File: src/rtl/pri_req_pkg.sv
// Shared types and helpers for the pri_req_latch request-capture/grant stage.
package pri_req_pkg;

    typedef enum logic {
        ST_IDLE    = 1'b0,
        ST_PRESENT = 1'b1
    } state_t;

    localparam int N_DEF = 4;
    localparam int MAX_N = 32;

    // Callers size-cast the result down to their own request width.
    function automatic logic [MAX_N-1:0] onehot(input int unsigned idx);
        return MAX_N'(1) << idx;
    endfunction

endpackage

File: src/rtl/prio_enc_comb.sv
// Highest-set-bit encoder: bit N-1 wins; all-zero input yields idx 0 with any=0.
module prio_enc_comb #(
    parameter  int N = 4,
    localparam int W = $clog2(N)
) (
    input  logic [N-1:0] vec,
    output logic [W-1:0] idx,
    output logic         any
);

    always_comb begin
        idx = '0;
        any = 1'b0;
        for (int i = 0; i < N; i++) begin
            if (vec[i]) begin
                idx = W'(i);
                any = 1'b1;
            end
        end
    end

endmodule

File: src/rtl/pri_req_latch.sv
// Latches request pulses into a pending register and grants the highest pending index
// over a valid/ready handshake. Define PRI_REQ_EDGE_EN to capture only rising edges of req.
module pri_req_latch
    import pri_req_pkg::*;
#(
    parameter  int N = N_DEF,
    localparam int W = $clog2(N)
) (
    input  logic         clk,
    input  logic         rst,
    input  logic         enable,
    input  logic [N-1:0] req,
    input  logic         out_ready,
    output logic         out_valid,
    output logic [W-1:0] out_idx,
    output logic [N-1:0] pending,
    output logic         overflow
);

    state_t       state, state_next;
    logic [N-1:0] sample, cap, clr, pending_next;
    logic [W-1:0] enc_idx;
    logic         enc_any, accept;

`ifdef PRI_REQ_EDGE_EN
    // Tracks req every cycle, independent of enable, so edges are judged against the true prior level.
    logic [N-1:0] req_q;

    always_ff @(posedge clk) begin
        if (rst) req_q <= '0;
        else     req_q <= req;
    end

    assign sample = req & ~req_q;
`else
    assign sample = req;
`endif

    prio_enc_comb #(.N(N)) u_enc (
        .vec (pending),
        .idx (enc_idx),
        .any (enc_any)
    );

    assign accept       = (state == ST_PRESENT) && out_ready;
    assign cap          = enable ? sample : '0;
    assign clr          = accept ? N'(onehot(32'(out_idx))) : '0;
    assign pending_next = (pending & ~clr) | cap;

    always_ff @(posedge clk) begin
        if (rst) state <= ST_IDLE;
        else     state <= state_next;
    end

    always_comb begin
        state_next = state;
        case (state)
            ST_IDLE:    if (enc_any) state_next = ST_PRESENT;
            ST_PRESENT: if (out_ready) state_next = ST_IDLE;
            default:    state_next = ST_IDLE;
        endcase
    end

    always_comb begin
        out_valid = (state == ST_PRESENT);
    end

    // Grant index is chosen from the registered pending only; it is frozen while PRESENT.
    always_ff @(posedge clk) begin
        if (rst) begin
            pending  <= '0;
            out_idx  <= '0;
            overflow <= 1'b0;
        end else begin
            pending  <= pending_next;
            overflow <= |(cap & pending & ~clr);
            if (state == ST_IDLE && enc_any)
                out_idx <= enc_idx;
        end
    end

endmodule

File: config.mk
export PLATFORM = asap7
export DESIGN_NAME = pri_req_latch
export DESIGN_NICKNAME = d
export VERILOG_FILES = /design/src/rtl/pri_req_pkg.sv /design/src/rtl/prio_enc_comb.sv /design/src/rtl/pri_req_latch.sv
export SDC_FILE = /design/constraint.sdc
export NUM_CORES = 1
export LEC_CHECK = 0
export BUFFER_PORTS_ARGS = -buffer_cell BUFx2_ASAP7_75t_R
export CORE_AREA = 1 1 5.1 5.3
export CORNER = BC
export DETAILED_ROUTE_END_ITERATION = 8
export DIE_AREA = 0 0 6.1 6.3
export MAX_ROUTING_LAYER = M5
export SLEW_MARGIN = 20
export SYNTH_ARGS = -nofsm -noshare
export SYNTH_HDL_FRONTEND = slang
export SYNTH_SLANG_ARGS = --single-unit
File: constraint.sdc
# times in ps, capacitances in fF
create_clock -name clk -period 210 [get_ports clk]
set_clock_uncertainty 15 [all_clocks]
set_input_delay 63 -clock clk [delete_from_list [all_inputs] [get_ports clk]]
set_output_delay 63 -clock clk [all_outputs]
set_load 0.5 [all_outputs]
File: asap7_excerpts/config.mk
# From asap7/config.mk (excerpt)
# A value set with ?= is a default, which the design's own settings replace.
export DONT_USE_CELLS          = *x1p*_ASAP7* *xp*_ASAP7*
export DONT_USE_CELLS          += SDF* ICG*
export IO_PLACER_H             ?= M4
export IO_PLACER_V             ?= M5
export MIN_ROUTING_LAYER       ?= M2
export MIN_CLK_ROUTING_LAYER   ?= M4
export MAX_ROUTING_LAYER       ?= M7
File: asap7_excerpts/tech.lef
# From asap7/lef/asap7_tech_1x_201209.lef (excerpt)
LAYER M2
  TYPE ROUTING ;
  DIRECTION HORIZONTAL ;
  WIDTH 0.018 ;
  PITCH 0.045 0.036 ;
END M2
LAYER M3
  TYPE ROUTING ;
  DIRECTION VERTICAL ;
  PITCH 0.036 ;
  WIDTH 0.018 ;
END M3
LAYER M4
  TYPE ROUTING ;
  DIRECTION HORIZONTAL ;
  PITCH 0.048 ;
  WIDTH 0.024 ;
END M4
LAYER M5
  TYPE ROUTING ;
  DIRECTION VERTICAL ;
  PITCH 0.048 ;
  WIDTH 0.024 ;
END M5
LAYER M6
  TYPE ROUTING ;
  DIRECTION HORIZONTAL ;
  PITCH 0.064 ;
  WIDTH 0.032 ;
END M6
LAYER M7
  TYPE ROUTING ;
  DIRECTION VERTICAL ;
  PITCH 0.064 ;
  WIDTH 0.032 ;
  TYPE ROUTING ;
  DIRECTION VERTICAL ;
END M7
# From asap7/lef/asap7sc7p5t_28_R_1x_220121a.lef (excerpt)
SITE asap7sc7p5t
  CLASS CORE ;
  SIZE 0.054 BY 0.270 ;
END asap7sc7p5t
File: asap7_excerpts/setRC.tcl
# From asap7/setRC.tcl (excerpt)
# Resistance in kohm and capacitance in fF, per um of wire. Final timing uses extracted values instead.
set_layer_rc -layer M2 -resistance 4.62311E-02 -capacitance 1.84542E-01
set_layer_rc -layer M3 -resistance 3.63251E-02 -capacitance 1.53955E-01
set_layer_rc -layer M4 -resistance 2.03083E-02 -capacitance 1.89434E-01
set_layer_rc -layer M5 -resistance 1.93005E-02 -capacitance 1.71593E-01
set_layer_rc -layer M6 -resistance 1.18619E-02 -capacitance 1.76146E-01
set_layer_rc -layer M7 -resistance 1.25311E-02 -capacitance 1.47030E-01
set_wire_rc -signal -resistance 3.23151E-02 -capacitance 1.73323E-01
set_wire_rc -clock -resistance 5.13971E-02 -capacitance 1.44549E-01
File: asap7_excerpts/cells.lib
/* An excerpt, not the whole library; the values are those that the flow read. It holds, for a
   selection of cell families, the type with the most total area after synthesis (run 1). It also
   covers part of the worst setup path after synthesis (run 1). Some of that path's arcs have their
   delay table, with only the index points near the path's slews and loads. Of an arc's conditions,
   only those that set its delay on the path are kept. Units and nominal conditions, the same in
   each file, are given once. Everything else is left out. */
/* asap7/lib/NLDM/asap7sc7p5t_AO_RVT_FF_nldm_211120.lib.gz */
library (asap7sc7p5t_AO_RVT_FF_nldm_211120) {
  delay_model : table_lookup;
  capacitive_load_unit (1,ff);
  leakage_power_unit : "1pW";
  time_unit : "1ps";
  voltage_unit : "1V";
  input_threshold_pct_fall : 50;
  input_threshold_pct_rise : 50;
  nom_temperature : 0;
  nom_voltage : 0.77;
  output_threshold_pct_fall : 50;
  output_threshold_pct_rise : 50;
  slew_lower_threshold_pct_fall : 10;
  slew_lower_threshold_pct_rise : 10;
  slew_upper_threshold_pct_fall : 90;
  slew_upper_threshold_pct_rise : 90;
  operating_conditions (PVT_0P77V_0C) {
    process : 1;
    temperature : 0;
    voltage : 0.77;
  }
  lu_table_template (delay_template_7x7_x1) {
    variable_1 : input_net_transition;
    variable_2 : total_output_net_capacitance;
  }
  cell (AOI211x1_ASAP7_75t_R) {
    area : 0.17496;
    pin (Y) {
      direction : output;
      function : "(!A1 * !B * !C) + (!A2 * !B * !C)";
      timing () {
        related_pin : "A2";
        timing_sense : negative_unate;
        timing_type : combinational;
        cell_rise (delay_template_7x7_x1) {
          index_1 ("10, 20");
          index_2 ("0.72, 1.44");
          values ( \
            "10.3902, 13.2441", \
            "11.7207, 14.8588" \
          );
        }
      }
    }
    pin (A1) {
      direction : input;
      capacitance : 0.91577;
    }
    pin (A2) {
      direction : input;
      capacitance : 0.997;
    }
    pin (B) {
      direction : input;
      capacitance : 0.975073;
    }
    pin (C) {
      direction : input;
      capacitance : 1.05968;
    }
  }
}
/* asap7/lib/NLDM/asap7sc7p5t_INVBUF_RVT_FF_nldm_220122.lib.gz */
library (asap7sc7p5t_INVBUF_RVT_FF_nldm_211120) {
  cell (INVx1_ASAP7_75t_R) {
    area : 0.04374;
    leakage_power () {
      value : 32.6162;
    }
    pin (Y) {
      direction : output;
      function : "!A";
    }
    pin (A) {
      direction : input;
      capacitance : 0.683716;
    }
  }
}
/* asap7/lib/NLDM/asap7sc7p5t_OA_RVT_FF_nldm_211120.lib.gz */
library (asap7sc7p5t_OA_RVT_FF_nldm_211120) {
  lu_table_template (delay_template_7x7_x1) {
    variable_1 : input_net_transition;
    variable_2 : total_output_net_capacitance;
  }
  cell (OA22x2_ASAP7_75t_R) {
    area : 0.1458;
    leakage_power () {
      value : 128.565;
    }
    pin (Y) {
      direction : output;
      function : "(A1 * B1) + (A1 * B2) + (A2 * B1) + (A2 * B2)";
    }
    pin (A1) {
      direction : input;
      capacitance : 0.610814;
    }
    pin (A2) {
      direction : input;
      capacitance : 0.649591;
    }
    pin (B1) {
      direction : input;
      capacitance : 0.563203;
    }
    pin (B2) {
      direction : input;
      capacitance : 0.618206;
    }
  }
  cell (OA33x2_ASAP7_75t_R) {
    area : 0.1458;
    pin (Y) {
      direction : output;
      function : "(A1 * B1) + (A1 * B2) + (A1 * B3) + (A2 * B1) + (A2 * B2) + (A2 * B3) + (A3 * B1) + (A3 * B2) + (A3 * B3)";
      timing () {
        related_pin : "A3";
        timing_sense : positive_unate;
        timing_type : combinational;
        when : "(!A1 * !A2 * B1 * B2 * B3)";
        cell_fall (delay_template_7x7_x1) {
          index_1 ("5, 10, 20");
          index_2 ("1.44, 2.88");
          values ( \
            "28.3322, 31.3823", \
            "29.5233, 32.5743", \
            "32.1521, 35.2002" \
          );
        }
      }
    }
    pin (A1) {
      direction : input;
      capacitance : 0.578531;
    }
    pin (A2) {
      direction : input;
      capacitance : 0.549407;
    }
    pin (A3) {
      direction : input;
      capacitance : 0.613542;
    }
    pin (B1) {
      direction : input;
      capacitance : 0.612837;
    }
    pin (B2) {
      direction : input;
      capacitance : 0.593412;
    }
    pin (B3) {
      direction : input;
      capacitance : 0.648884;
    }
  }
}
/* asap7/lib/NLDM/asap7sc7p5t_SIMPLE_RVT_FF_nldm_211120.lib.gz */
library (asap7sc7p5t_SIMPLE_RVT_FF_nldm_250407) {
  lu_table_template (delay_template_7x7) {
    variable_1 : input_net_transition;
    variable_2 : total_output_net_capacitance;
  }
  cell (AND3x2_ASAP7_75t_R) {
    area : 0.10206;
    pin (Y) {
      direction : output;
      function : "(A * B * C)";
      timing () {
        related_pin : "C";
        timing_sense : positive_unate;
        timing_type : combinational;
        cell_fall (delay_template_7x7) {
          index_1 ("20, 40");
          index_2 ("1.44, 2.88");
          values ( \
            "18.0464, 20.1897", \
            "22.7813, 25.0381" \
          );
        }
      }
    }
    pin (A) {
      direction : input;
      capacitance : 0.654126;
    }
    pin (B) {
      direction : input;
      capacitance : 0.612335;
    }
    pin (C) {
      direction : input;
      capacitance : 0.645518;
    }
  }
  cell (NOR2x1_ASAP7_75t_R) {
    area : 0.08748;
    cell_leakage_power : 45.8729;
    leakage_power () {
      value : 45.8729;
    }
    pin (Y) {
      direction : output;
      function : "(!A * !B)";
      timing () {
        related_pin : "A";
        timing_sense : negative_unate;
        timing_type : combinational;
        cell_fall (delay_template_7x7) {
          index_1 ("40, 80");
          index_2 ("1.44, 2.88");
          values ( \
            "16.8677, 21.8466", \
            "21.9238, 28.4973" \
          );
        }
      }
    }
    pin (A) {
      direction : input;
      capacitance : 1.08944;
    }
    pin (B) {
      direction : input;
      capacitance : 1.10419;
    }
  }
}
/* asap7/lib/NLDM/asap7sc7p5t_SEQ_RVT_FF_nldm_220123.lib */
library (asap7sc7p5t_SEQ_RVT_FF_nldm_220123) {
  lu_table_template (delay_template_7x7) {
    variable_1 : input_net_transition;
    variable_2 : total_output_net_capacitance;
  }
  cell (DFFHQNx1_ASAP7_75t_R) {
    area : 0.2916;
    leakage_power () {
      value : 150.698;
    }
    pin (QN) {
      direction : output;
      function : "IQN";
      timing () {
        related_pin : "CLK";
        timing_sense : non_unate;
        timing_type : rising_edge;
        cell_rise (delay_template_7x7) {
          index_1 ("5, 10");
          index_2 ("1.44, 2.88, 5.76");
          values ( \
            "37.0862, 42.5329, 51.6495", \
            "38.6193, 44.0722, 53.2093" \
          );
        }
      }
    }
    pin (CLK) {
      direction : input;
      capacitance : 0.52201;
    }
    pin (D) {
      direction : input;
      capacitance : 0.62135;
    }
    ff (IQN,IQNN) {
      clocked_on : "CLK";
      next_state : "!D";
    }
  }
}
Cells and area after synthesis (run 1), for the excerpt's cell types:

Cells by type
* DFFHQNx1: count 8, area 2.333 µm²
* OA22x2: count 4, area 0.583 µm²
* INVx1: count 12, area 0.525 µm²
* NOR2x1: count 5, area 0.437 µm²
* AOI211x1: count 2, area 0.350 µm²
* OA33x2: count 2, area 0.292 µm²
* AND3x2: count 1, area 0.102 µm²
* types not in the excerpt (13): count 14, area 1.385 µm²
* all cells: count 48, area 6.007 µm²

Slew, load and delay along the worst setup path after synthesis (run 1):

OpenSTA, ideal clock, no wires.

* kind: reg2reg
* clock arrival at the launching flip-flop: 0.0 ps

Arcs
* DFFHQNx1: timing arc CLK->QN, edges rise->rise, input slew 0.0 ps, load 5.76 fF, cell delay 50.1 ps, arrival at the output 50.1 ps
* NOR2x1: timing arc A->Y, edges rise->fall, input slew 42.0 ps, load 1.80 fF, cell delay 18.4 ps, arrival at the output 68.5 ps
* AND3x2: timing arc C->Y, edges fall->fall, input slew 20.7 ps, load 1.17 fF, cell delay 17.8 ps, arrival at the output 86.3 ps
* OA33x2: timing arc A3->Y, edges fall->fall, input slew 6.4 ps, load 1.00 fF, cell delay 27.7 ps, arrival at the output 114.0 ps
* AOI211x1: timing arc A2->Y, edges fall->rise, input slew 11.0 ps, load 0.62 fF, cell delay 10.1 ps, arrival at the output 124.1 ps

* data arrival time: 124.1 ps
* required time: 181.5 ps
* setup slack: 57.4 ps

==> key figures, run 1 <==
Power and ir drop
  – Static leakage: 3.82 nW
  – Post-route total power: around 0.14 mW
  – Max VDD drop: approximately 0.0037 V
  – Pwr per Cell Area: 17,700 nW/um^2

STA
  – Count of final max-slew check failures: 0
  – Max-slew headroom: 85.3%
  – Unrepaired setup endpoints after global routing: false
  – Worst-margin pin slew: 47.0 ps
  – Highest clock rate: 5340 MHz
  – Number of hold violations in the final report: 0
  – Final Critical Period: approximately 190 ps
  – Setup TNS: 0 ps
  – Final worst slack: 22.7 ps
  – Setup violation total in the final timing report: 0
  – Share of the cycle needed by the critical path after routing: 89.2%

Die
  – Effective utilization at floorplan: a little over a third
  – I/O pin total: 16
  – Core region area: between 15 and 20 um^2
  – Full die area: 38.4 um^2
  – Placement row count: 15
  – Chip width: approximately 6.1 um
  – Height of the die: approximately 6.3 um

Global routing
  – First-pass GRT wire length: approximately 210 um
  – Vias in the first global route: 492
  – Total gr overflow: 0
  – Maximum number of pins on one net before global-route repair: 9
  – Overall global routing resource usage: 5.86%

Hold path
  – Worst hold path class: in -> reg

Routing
  – Residual DRC count: 0
  – Initial DRC count: 15
  – Wirelength, routed: 114 um
  – Top metal layer carrying routed signals: M5
  – Via Count: roughly 480
  – M4 routed WL: ~10 um
  – Number of nets still failing antenna checks after routing: 0
  – Routed length on M2: roughly 49 um
  – Detail-routed via count per cell: 5.09
  – Initial DRT Pass Iterations: 2
  – Wire length on M3: 49 um
  – Post-DR wirelength/cell: roughly 1.2 um

Yosys
  – Synthesized Nets: 56
  – Biggest area consumer among synthesized cells: DFFHQNx1
  – Synth unique cells: 20
  – Fraction of synthesized cell area taken by the top area cell type: 38.8%
  – Syn Area/Cell: 0.125 um^2
  – Number of storage elements in the synthesis netlist: 8
  – Synth cell count leaders: INVx1, DFFHQNx1, NOR2x1
  – Share of flip-flops with an asynchronous set or reset: 0%
  – Cell area after synthesis: around 6.0 um^2
  – Cells after Synth: 48
  – Sequential share of the synthesized area: 38.8%
  – Largest cells by area after synthesis: DFFHQNx1, OA22x2, INVx1
  – Cell with the most instances after synthesis: INVx1
  – Post-synth top flop: DFFHQNx1
  – Synth Warn #: 1

Clock tree
  – Number of buffers created by CTS: 3
  – TritonCTS clock tree: done
  – Number of hold buffers added after CTS: 0
  – Clock sink count: 8
  – Buffers from clock root to sink, at most: 2
  – Setup fix buffers added after clock tree synthesis: 0
  – CTS root buf: BUFx2
  – Clock transition at the registers of the reported paths: 12 ps
  – Resized Gates After CTS: 0
  – Clock insertion delay at the later pin of the skew report: 28 ps
  – Number of levels in the clock H-tree: 1

Critical path
  – Required time of the critical path: 132 ps
  – Type of origin of the critical path: flip-flop
  – Endpoint class of the critical path: output port
  – Arrival @ worst endpoint: ~110 ps
  – Largest fanout of any net on the critical path: 6
  – Critical setup path kind: reg -> out

Cells and area
  – Fraction of layout instances using a drive strength above 1: approximately 45%
  – Area growth, synth to finish: 35.2%
  – Final net count: 75
  – Ant diodes: 0

Place
  – Sum of net half-perimeters after detailed placement: ~93 um
  – Pre-CTS setup slack: 44.5 ps
  – Input/output buffers: 15
  – Global placement routability congestion: 0.494

Status
  – Status: finished, final reports clean

Run
  – Max Cap Viol: 0
worst paths after layout:
path                                              start                 endpoint  slack [ps]  depth (start not counted)
worst min-delay path                          out_ready     out_valid$_SDFF_PP0_          36                          2
worst min register to register  out_idx[1]$_SDFFE_PP0P_  out_idx[1]$_SDFFE_PP0P_          38                          2
worst max register to register     out_valid$_SDFF_PP0_      overflow$_SDFF_PP0_          48                          4
worst max-delay path               out_valid$_SDFF_PP0_                out_valid          23                          2
per-layer routing:
metal	vias up	global-route usage (%)
M7	-	-
M6	0	-
M5	0	2.72
M4	11	2.06
M3	29	7.49
M2	244	10.2
M1	200	-
registers in the layout (all words and copies together), names as in the netlist:
signal / cells
out_idx: 2
pending: 4
out_valid: 1
overflow: 1
metrics by stage:
stage	instance area [um^2]	utilization, %	std cells	hold slack (ps)
final	8.12	49.5	95	36.2
after global routing	8.12	49.5	95	35.7
after CTS	8.12	49.5	95	36.1
after detailed placement	7.90	48.2	92	37.6
after global placement	7.90	48.2	92	37.4
after floorplan	6.01	-	48	35.7
area by class of cell:
| cell class | instances | area, um^2 |
|---|---|---|
| sequential | 8 | 2.33 |
| multi-input combinational | 25 | 2.93 |
| fill | 105 | 8.28 |
| inverter | 14 | 0.671 |
| tap | 30 | 0.875 |
| clock buffer | 3 | 0.219 |
| timing repair buffer | 15 | 1.09 |
cell families after synthesis:
group	share of synthesized area [%]
compound gates	29.9
flops	38.8
simple gates	18.9
buf+inv	12.4
critical path: stages, from the launching register on:
cell and delay, ps:
DFFHQNx1 54, INVx4 13, BUFx2 15
layout by cell type (no fill, tap or decap):
cell	instances
OA22x2	4
AND3x1	1
AO21x1	2
INVx2	1
AND2x2	1
AND4x2	1
NAND2x1	1
INVx4	1
AOI211x1	2
AND3x2	1
AND5x1	1
NOR2x1	5
INVx1	12
AOI21x1	1
BUFx2	18
AO22x1	1
AND4x1	1
AO221x1	1
DFFHQNx1	8
OA33x2	2
report_power, final:
part | internal [mW] | total, mW | switching [mW]
Sequential | 0.0643 | 0.0721 | 0.00775
Combinational | 0.0189 | 0.0331 | 0.0142
Clock | 0.0191 | 0.0384 | 0.0193
Total | 0.102 | 0.144 | 0.0412
(Power assumes the default switching activity.)
==> run 2, diff against run 1 <==
--- a/config.mk
+++ b/config.mk
@@ -8,6 +8,7 @@
 export BUFFER_PORTS_ARGS = -buffer_cell BUFx2_ASAP7_75t_R
 export CORE_AREA = 1 1 5.1 5.3
 export CORNER = BC
+export CTS_BUF_LIST = BUFx8_ASAP7_75t_R
 export DETAILED_ROUTE_END_ITERATION = 8
 export DIE_AREA = 0 0 6.1 6.3
 export MAX_ROUTING_LAYER = M5
==> key figures, run 2 (same netlist as run 1, synthesis figures left out) <==
Critical path
  – Required time of the critical path: 132 ps (about the same)
  – Endpoint class of the critical path: output port
  – Capture point of the worst reg-to-reg path: overflow$_SDFF_PP0_
  – Largest fanout of any net on the critical path: 6 (unchanged)
  – Type of origin of the critical path: flip-flop
  – Slack of the worst reg-to-reg path: 49 ps (about the same)
  – Arrival @ worst endpoint: 112 ps (+3 ps)
  – Critical setup path kind: reg -> out
  – Beginning of the worst register-to-register path: out_valid$_SDFF_PP0_
  – Reg2reg path depth: 4 (unchanged)

STA
  – Final worst slack: 19.6 ps (-3.07 ps)
  – Count of final max-slew check failures: 0 (unchanged)
  – Final worst hold slack: 33.8 ps (-2.47 ps)
  – Final Critical Period: 190 ps (+3.07 ps)
  – Unrepaired setup endpoints after global routing: false
  – Number of hold violations in the final report: 0 (unchanged)
  – Worst-margin pin slew: 48.0 ps (+0.952 ps)
  – Highest clock rate: 5250 MHz (-1.6%)
  – Setup TNS: 0 ps (unchanged)
  – Share of the cycle needed by the critical path after routing: 90.7% (+1.5 points)
  – Max-slew headroom: 85.0% (-0.30 points)
  – Setup violation total in the final timing report: 0 (unchanged)

Power and ir drop
  – Pwr per Cell Area: 22,800 nW/um^2 (+29%)
  – Post-route total power: 0.192 mW (+34%)
  – Static leakage: 4.14 nW (+8.5%)
  – Max VDD drop: 0.00447 V (+21%)

Cells and area
  – Largest register by flop count: pending
  – Area growth, synth to finish: 40.3%
  – Ant diodes: 0 (unchanged)
  – Leading cell types in the layout, fill and taps excluded: BUFx2, INVx1, DFFHQNx1
  – Final net count: 75 (unchanged)
  – Max reg flops: 4 (unchanged)
  – Fraction of layout instances using a drive strength above 1: 44.6% (unchanged)
  – Biggest regs: pending x4, out_idx x2
  – Commonest non-fill, non-tap cell in the layout: BUFx2

Place
  – Global placement routability congestion: 0.494 (unchanged)
  – Pre-CTS setup slack: 44.5 ps (unchanged)
  – Sum of net half-perimeters after detailed placement: 93 um (unchanged)
  – Input/output buffers: 15 (unchanged)

Routing
  – Detail-routed via count per cell: 4.96 (-2.7%)
  – Post-DR wirelength/cell: 1.23 um (+2.6%)
  – Residual DRC count: 0 (unchanged)
  – Wirelength, routed: 117 um (+2.6%)
  – Number of nets still failing antenna checks after routing: 0 (unchanged)
  – Initial DRC count: 22 (+7)
  – Via Count: 471 (-2.7%)
  – Initial DRT Pass Iterations: 2 (unchanged)

Clock tree
  – Number of buffers created by CTS: 3 (unchanged)
  – Resized Gates After CTS: 0 (unchanged)
  – Setup fix buffers added after clock tree synthesis: 0 (unchanged)
  – Number of levels in the clock H-tree: 1 (unchanged)
  – Number of hold buffers added after CTS: 0 (unchanged)
  – Buffers from clock root to sink, at most: 2 (unchanged)
  – Clock insertion delay at the later pin of the skew report: 31 ps (+4 ps)
  – CTS root buf: BUFx8
  – Clock transition at the registers of the reported paths: 8 ps (-4 ps)
  – TritonCTS clock tree: done
  – Clock sink count: 8 (unchanged)

Die
  – I/O pin total: 16 (unchanged)
  – Height of the die: 6.30 um (unchanged)
  – Chip width: 6.10 um (unchanged)
  – Effective utilization at floorplan: 36.6% (unchanged)
  – Placement row count: 15 (unchanged)
  – Core region area: 16.4 um^2 (unchanged)
  – Full die area: 38.4 um^2 (unchanged)

Global routing
  – Maximum number of pins on one net before global-route repair: 9 (unchanged)
  – M4 demand-to-capacity share in global routing: 2.06% (unchanged)
  – Routing layer with the top usage in global route: M2
  – M3 demand-to-capacity share in global routing: 7.73% (+0.24 points)
  – First-pass GRT wire length: 210 um (+0.48%)
  – Overall global routing resource usage: 5.76% (-0.10 points)
  – M2 routing resource usage after global routing: 10.1% (-0.10 points)
  – Total gr overflow: 0 (unchanged)
  – Vias in the first global route: 480 (-2.4%)

Hold path
  – Origin of the worst min-delay path: out_ready
  – Hold Path Cell Cnt: 2 (unchanged)
  – Worst hold path class: in -> reg
  – Endpoint of the worst hold path: out_valid$_SDFF_PP0_

Run
  – Max Cap Viol: 0 (unchanged)

Status
  – Status: finished, final reports clean
## run 2: changes by cell type in the layout (fill, tap and decap cells not counted)
cell,delta
BUFx8,+3
BUFx2,-3
## run 2: routing by layer
| metal | wire length [um] | up-vias |
|---|---|---|
| M1 | - | 200 |
| M5 | 4 | 0 |
| M2 | 52 | 231 |
| M6 | 0 | 0 |
| M7 | 0 | - |
| M3 | 49 | 30 |
| M4 | 10 | 10 |
## run 2: cell type report
cell class              instances  area, um^2
flip-flops and latches          8        2.33
multi-input cells              25        2.93
fillers                       105        7.98
clock buffers                   3       0.525
well taps                      30       0.875
repair buffers                 15        1.09
inverters                      14       0.671
## run 2: power by group
part	switching (mW)	leakage, nW	internal (mW)
logic	0.0143	2.40	0.0189
clock network	0.0218	0.457	0.0644
registers	0.00774	1.29	0.0647
## run 2: critical path: stages, from the launching register on
cell and delay (ps):
DFFHQNx1 53, INVx4 13, BUFx2 15
## run 2: worst max-delay path by stage
stage                     slack, ps                  from             endpoint  depth (start not counted)
after CTS                        20  out_valid$_SDFF_PP0_            out_valid                          2
after detailed placement         45             out_ready  overflow$_SDFF_PP0_                          4
after floorplan                  57  out_valid$_SDFF_PP0_  overflow$_SDFF_PP0_                          4
after global placement           46             out_ready  overflow$_SDFF_PP0_                          4
final                            20  out_valid$_SDFF_PP0_            out_valid                          2
after global routing             16  out_valid$_SDFF_PP0_            out_valid                          2
## run 2: through the flow
| stage | instances | cell area, um^2 | utilization [%] |
|---|---|---|---|
| final | 95 | 8.43 | 51.4 |
| after global routing | 95 | 8.43 | 51.4 |
| after CTS | 95 | 8.43 | 51.4 |
| after detailed placement | 92 | 7.90 | 48.2 |
| after global placement | 92 | 7.90 | 48.2 |
| after floorplan | 48 | 6.01 | - |
==> run 3, diff against run 2 <==
--- a/config.mk
+++ b/config.mk
@@ -5,13 +5,15 @@
 export SDC_FILE = /design/constraint.sdc
 export NUM_CORES = 1
 export LEC_CHECK = 0
+export ABC_AREA = 1
 export BUFFER_PORTS_ARGS = -buffer_cell BUFx2_ASAP7_75t_R
-export CORE_AREA = 1 1 5.1 5.3
+export CORE_MARGIN = 1
+export CORE_UTILIZATION = 40
 export CORNER = BC
 export CTS_BUF_LIST = BUFx8_ASAP7_75t_R
 export DETAILED_ROUTE_END_ITERATION = 8
-export DIE_AREA = 0 0 6.1 6.3
 export MAX_ROUTING_LAYER = M5
+export PLACE_DENSITY = 0.65
 export SLEW_MARGIN = 20
 export SYNTH_ARGS = -nofsm -noshare
 export SYNTH_HDL_FRONTEND = slang
==> key figures, run 3 <==
Status
  – Status: finished, final reports clean

Yosys
  – Fraction of synthesized cell area taken by the top area cell type: 33.5% (-5.4 points)
  – Number of storage elements in the synthesis netlist: 8 (unchanged)
  – Cell with the most instances after synthesis: NOR2x1
  – Biggest area consumer among synthesized cells: DFFHQNx1
  – Syn Area/Cell: 0.114 um^2 (-8.7%)
  – Synth Warn #: 1 (unchanged)
  – Largest cells by area after synthesis: DFFHQNx1, NOR2x1, NAND2x1
  – Cells after Synth: 61 (+27%)
  – Sequential share of the synthesized area: 33.5% (-5.4 points)
  – Share of flip-flops with an asynchronous set or reset: 0% (unchanged)
  – Synth cell count leaders: NOR2x1, NAND2x1, DFFHQNx1
  – Synthesized Nets: 69 (+23%)
  – Post-synth top flop: DFFHQNx1
  – Synth unique cells: 14 (-30%)
  – Cell area after synthesis: 6.97 um^2 (+16%)

Die
  – Placement row count: 15 (unchanged)
  – I/O pin total: 16 (unchanged)
  – Effective utilization at floorplan: 41.9% (+5.3 points)
  – Chip width: 6.17 um (+1.2%)
  – Core region area: 16.6 um^2 (+1.3%)
  – Height of the die: 6.17 um (-2.0%)
  – Full die area: 38.1 um^2 (-0.81%)

Hold path
  – Worst hold path class: in -> reg

Power and ir drop
  – Static leakage: 5.63 nW (+36%)
  – Max VDD drop: 0.00620 V (+39%)
  – Post-route total power: 0.202 mW (+5.1%)
  – Pwr per Cell Area: 21,300 nW/um^2 (-6.4%)

STA
  – Number of hold violations in the final report: 0 (unchanged)
  – Setup TNS: 0 ps (unchanged)
  – Count of final max-slew check failures: 0 (unchanged)
  – Setup violation total in the final timing report: 0 (unchanged)
  – Final worst hold slack: 25.1 ps (-8.64 ps)
  – Final worst slack: 23.6 ps (+3.99 ps)
  – Final Critical Period: 186 ps (-3.99 ps)
  – Highest clock rate: 5360 MHz (+2.1%)
  – Unrepaired setup endpoints after global routing: false
  – Share of the cycle needed by the critical path after routing: 88.8% (-1.9 points)
  – Worst-margin pin slew: 36.0 ps (-12.0 ps)
  – Max-slew headroom: 88.8% (+3.7 points)

Clock tree
  – Setup fix buffers added after clock tree synthesis: 0 (unchanged)
  – Clock insertion delay at the later pin of the skew report: 31 ps (about the same)
  – Buffers from clock root to sink, at most: 2 (unchanged)
  – Clock transition at the registers of the reported paths: 8 ps (about the same)
  – Number of levels in the clock H-tree: 1 (unchanged)
  – Clock sink count: 8 (unchanged)
  – TritonCTS clock tree: done
  – CTS root buf: BUFx8
  – Resized Gates After CTS: 0 (unchanged)
  – Number of hold buffers added after CTS: 0 (unchanged)
  – Number of buffers created by CTS: 3 (unchanged)

Place
  – Sum of net half-perimeters after detailed placement: 96.9 um (+4.2%)
  – Global placement routability congestion: 0.529 (+7.0%)
  – Input/output buffers: 15 (unchanged)
  – Placed cell count: 106 (+15%)
  – Instance area at placement: 8.94 um^2 (+13%)
  – Pre-CTS setup slack: 43.0 ps (-1.47 ps)

Routing
  – Initial DRC count: 1 (-95%)
  – Wirelength, routed: 115 um (-1.7%)
  – M4 routed WL: 9 um (-10%)
  – Detail-routed via count per cell: 4.81 (-3.0%)
  – Initial DRT Pass Iterations: 2 (unchanged)
  – Via Count: 524 (+11%)
  – Number of nets still failing antenna checks after routing: 0 (unchanged)
  – Routed length on M2: 49 um (-5.8%)
  – Post-DR wirelength/cell: 1.06 um (-14%)
  – Residual DRC count: 0 (unchanged)
  – Wire length on M3: 48 um (-2.0%)

Critical path
  – Arrival @ worst endpoint: 108 ps (-4 ps)
  – Slowest cell delay on critical path: 46 ps (-7 ps)
  – Endpoint class of the critical path: output port
  – Count of buffer and inverter cells on the critical path: 2 (unchanged)
  – Type of origin of the critical path: flip-flop
  – List of cells traversed by the critical path: INVx1 > BUFx2
  – Required time of the critical path: 132 ps (about the same)
  – Largest fanout of any net on the critical path: 5 (-1)
  – Cell type group with the largest total delay on the critical path: flip-flops
  – Slowest stage cell on the critical path: DFFHQNx1
  – Critical setup path kind: reg -> out

Global routing
  – First-pass GRT wire length: 197 um (-6.2%)
  – Maximum number of pins on one net before global-route repair: 7 (-2)
  – Vias in the first global route: 529 (+10%)
  – Overall global routing resource usage: 5.81% (+0.047 points)
  – Total gr overflow: 0 (unchanged)

Cells and area
  – Final Instance Area: 9.46 um^2 (+12%)
  – Post-route insts no fill: 109 (+15%)
  – Largest register by flop count: pending
  – Fill cell instance count of the final layout: 101 (-3.8%)
  – Leading cell types in the layout, fill and taps excluded: NOR2x1, BUFx2, NAND2x1
  – Fraction of layout instances using a drive strength above 1: 43.0% (-1.6 points)
  – Share of the core filled with cells: 56.9% (+5.6 points)
  – Max reg flops: 4 (unchanged)
  – Ant diodes: 0 (unchanged)
  – Final net count: 89 (+19%)
  – Biggest regs: pending x4, out_idx x2
  – Area growth, synth to finish: 35.8%

Run
  – Max Cap Viol: 0 (unchanged)
## run 3: cell count changes after synthesis, moves of 2 or more
cell	previous run	this run
INVx1	12	6
AND2x2	1	7
OA21x2	0	4
OA22x2	4	0
NOR2x1	5	15
AOI211x1	2	0
OA33x2	2	0
NAND2x1	1	10
## run 3: layout make-up
type	count	area [um^2]	share of cell area [%]
sequential	8	2.33	24.7
timing repair buffer	15	1.09	11.6
tap	30	0.875	9.24
multi-input combinational	44	4.16	43.9
inverter	9	0.481	5.08
clock buffer	3	0.525	5.55
## run 3: worst paths after layout
check | startpoint | endpoint | slack [ps] | depth (start not counted)
hold reg to reg | pending[3]$_SDFF_PP0_ | out_idx[1]$_SDFFE_PP0P_ | 39 | 2
setup reg to reg | pending[2]$_SDFF_PP0_ | out_idx[0]$_SDFFE_PP0P_ | 64 | 5
hold / removal | rst | out_idx[1]$_SDFFE_PP0P_ | 25 | 2
setup / recovery | pending[2]$_SDFF_PP0_ | pending[2] | 24 | 2
## run 3: routing by layer
| metal | track usage, % | share of wire, % | up-vias |
|---|---|---|---|
| M1 | - | - | 222 |
| M2 | 9.73 | 43 | 263 |
| M3 | 7.49 | 42 | 28 |
| M4 | 1.99 | 7.8 | 11 |
| M5 | 3.00 | 7.0 | 0 |
| M6 | - | 0 | 0 |
| M7 | - | 0 | - |
## run 3: worst reg2reg max path: stages, from the launching register on
cell and delay, ps:
DFFHQNx1 46, AND2x2 23, NAND2x1 12, NAND2x1 13, AND2x2 20, NOR2x1 7
## run 3: report_power, final
part           internal, mW  switching, mW
Clock                0.0644         0.0218
Combinational        0.0216         0.0221
Sequential           0.0651        0.00662
## run 3: cells by family after synthesis
logic type,synth area share (%)
AND/OR/NAND/NOR,44.6
flip-flops,33.5
buffers and inverters,6.90
AO/OA/AOI/OAI,15.1
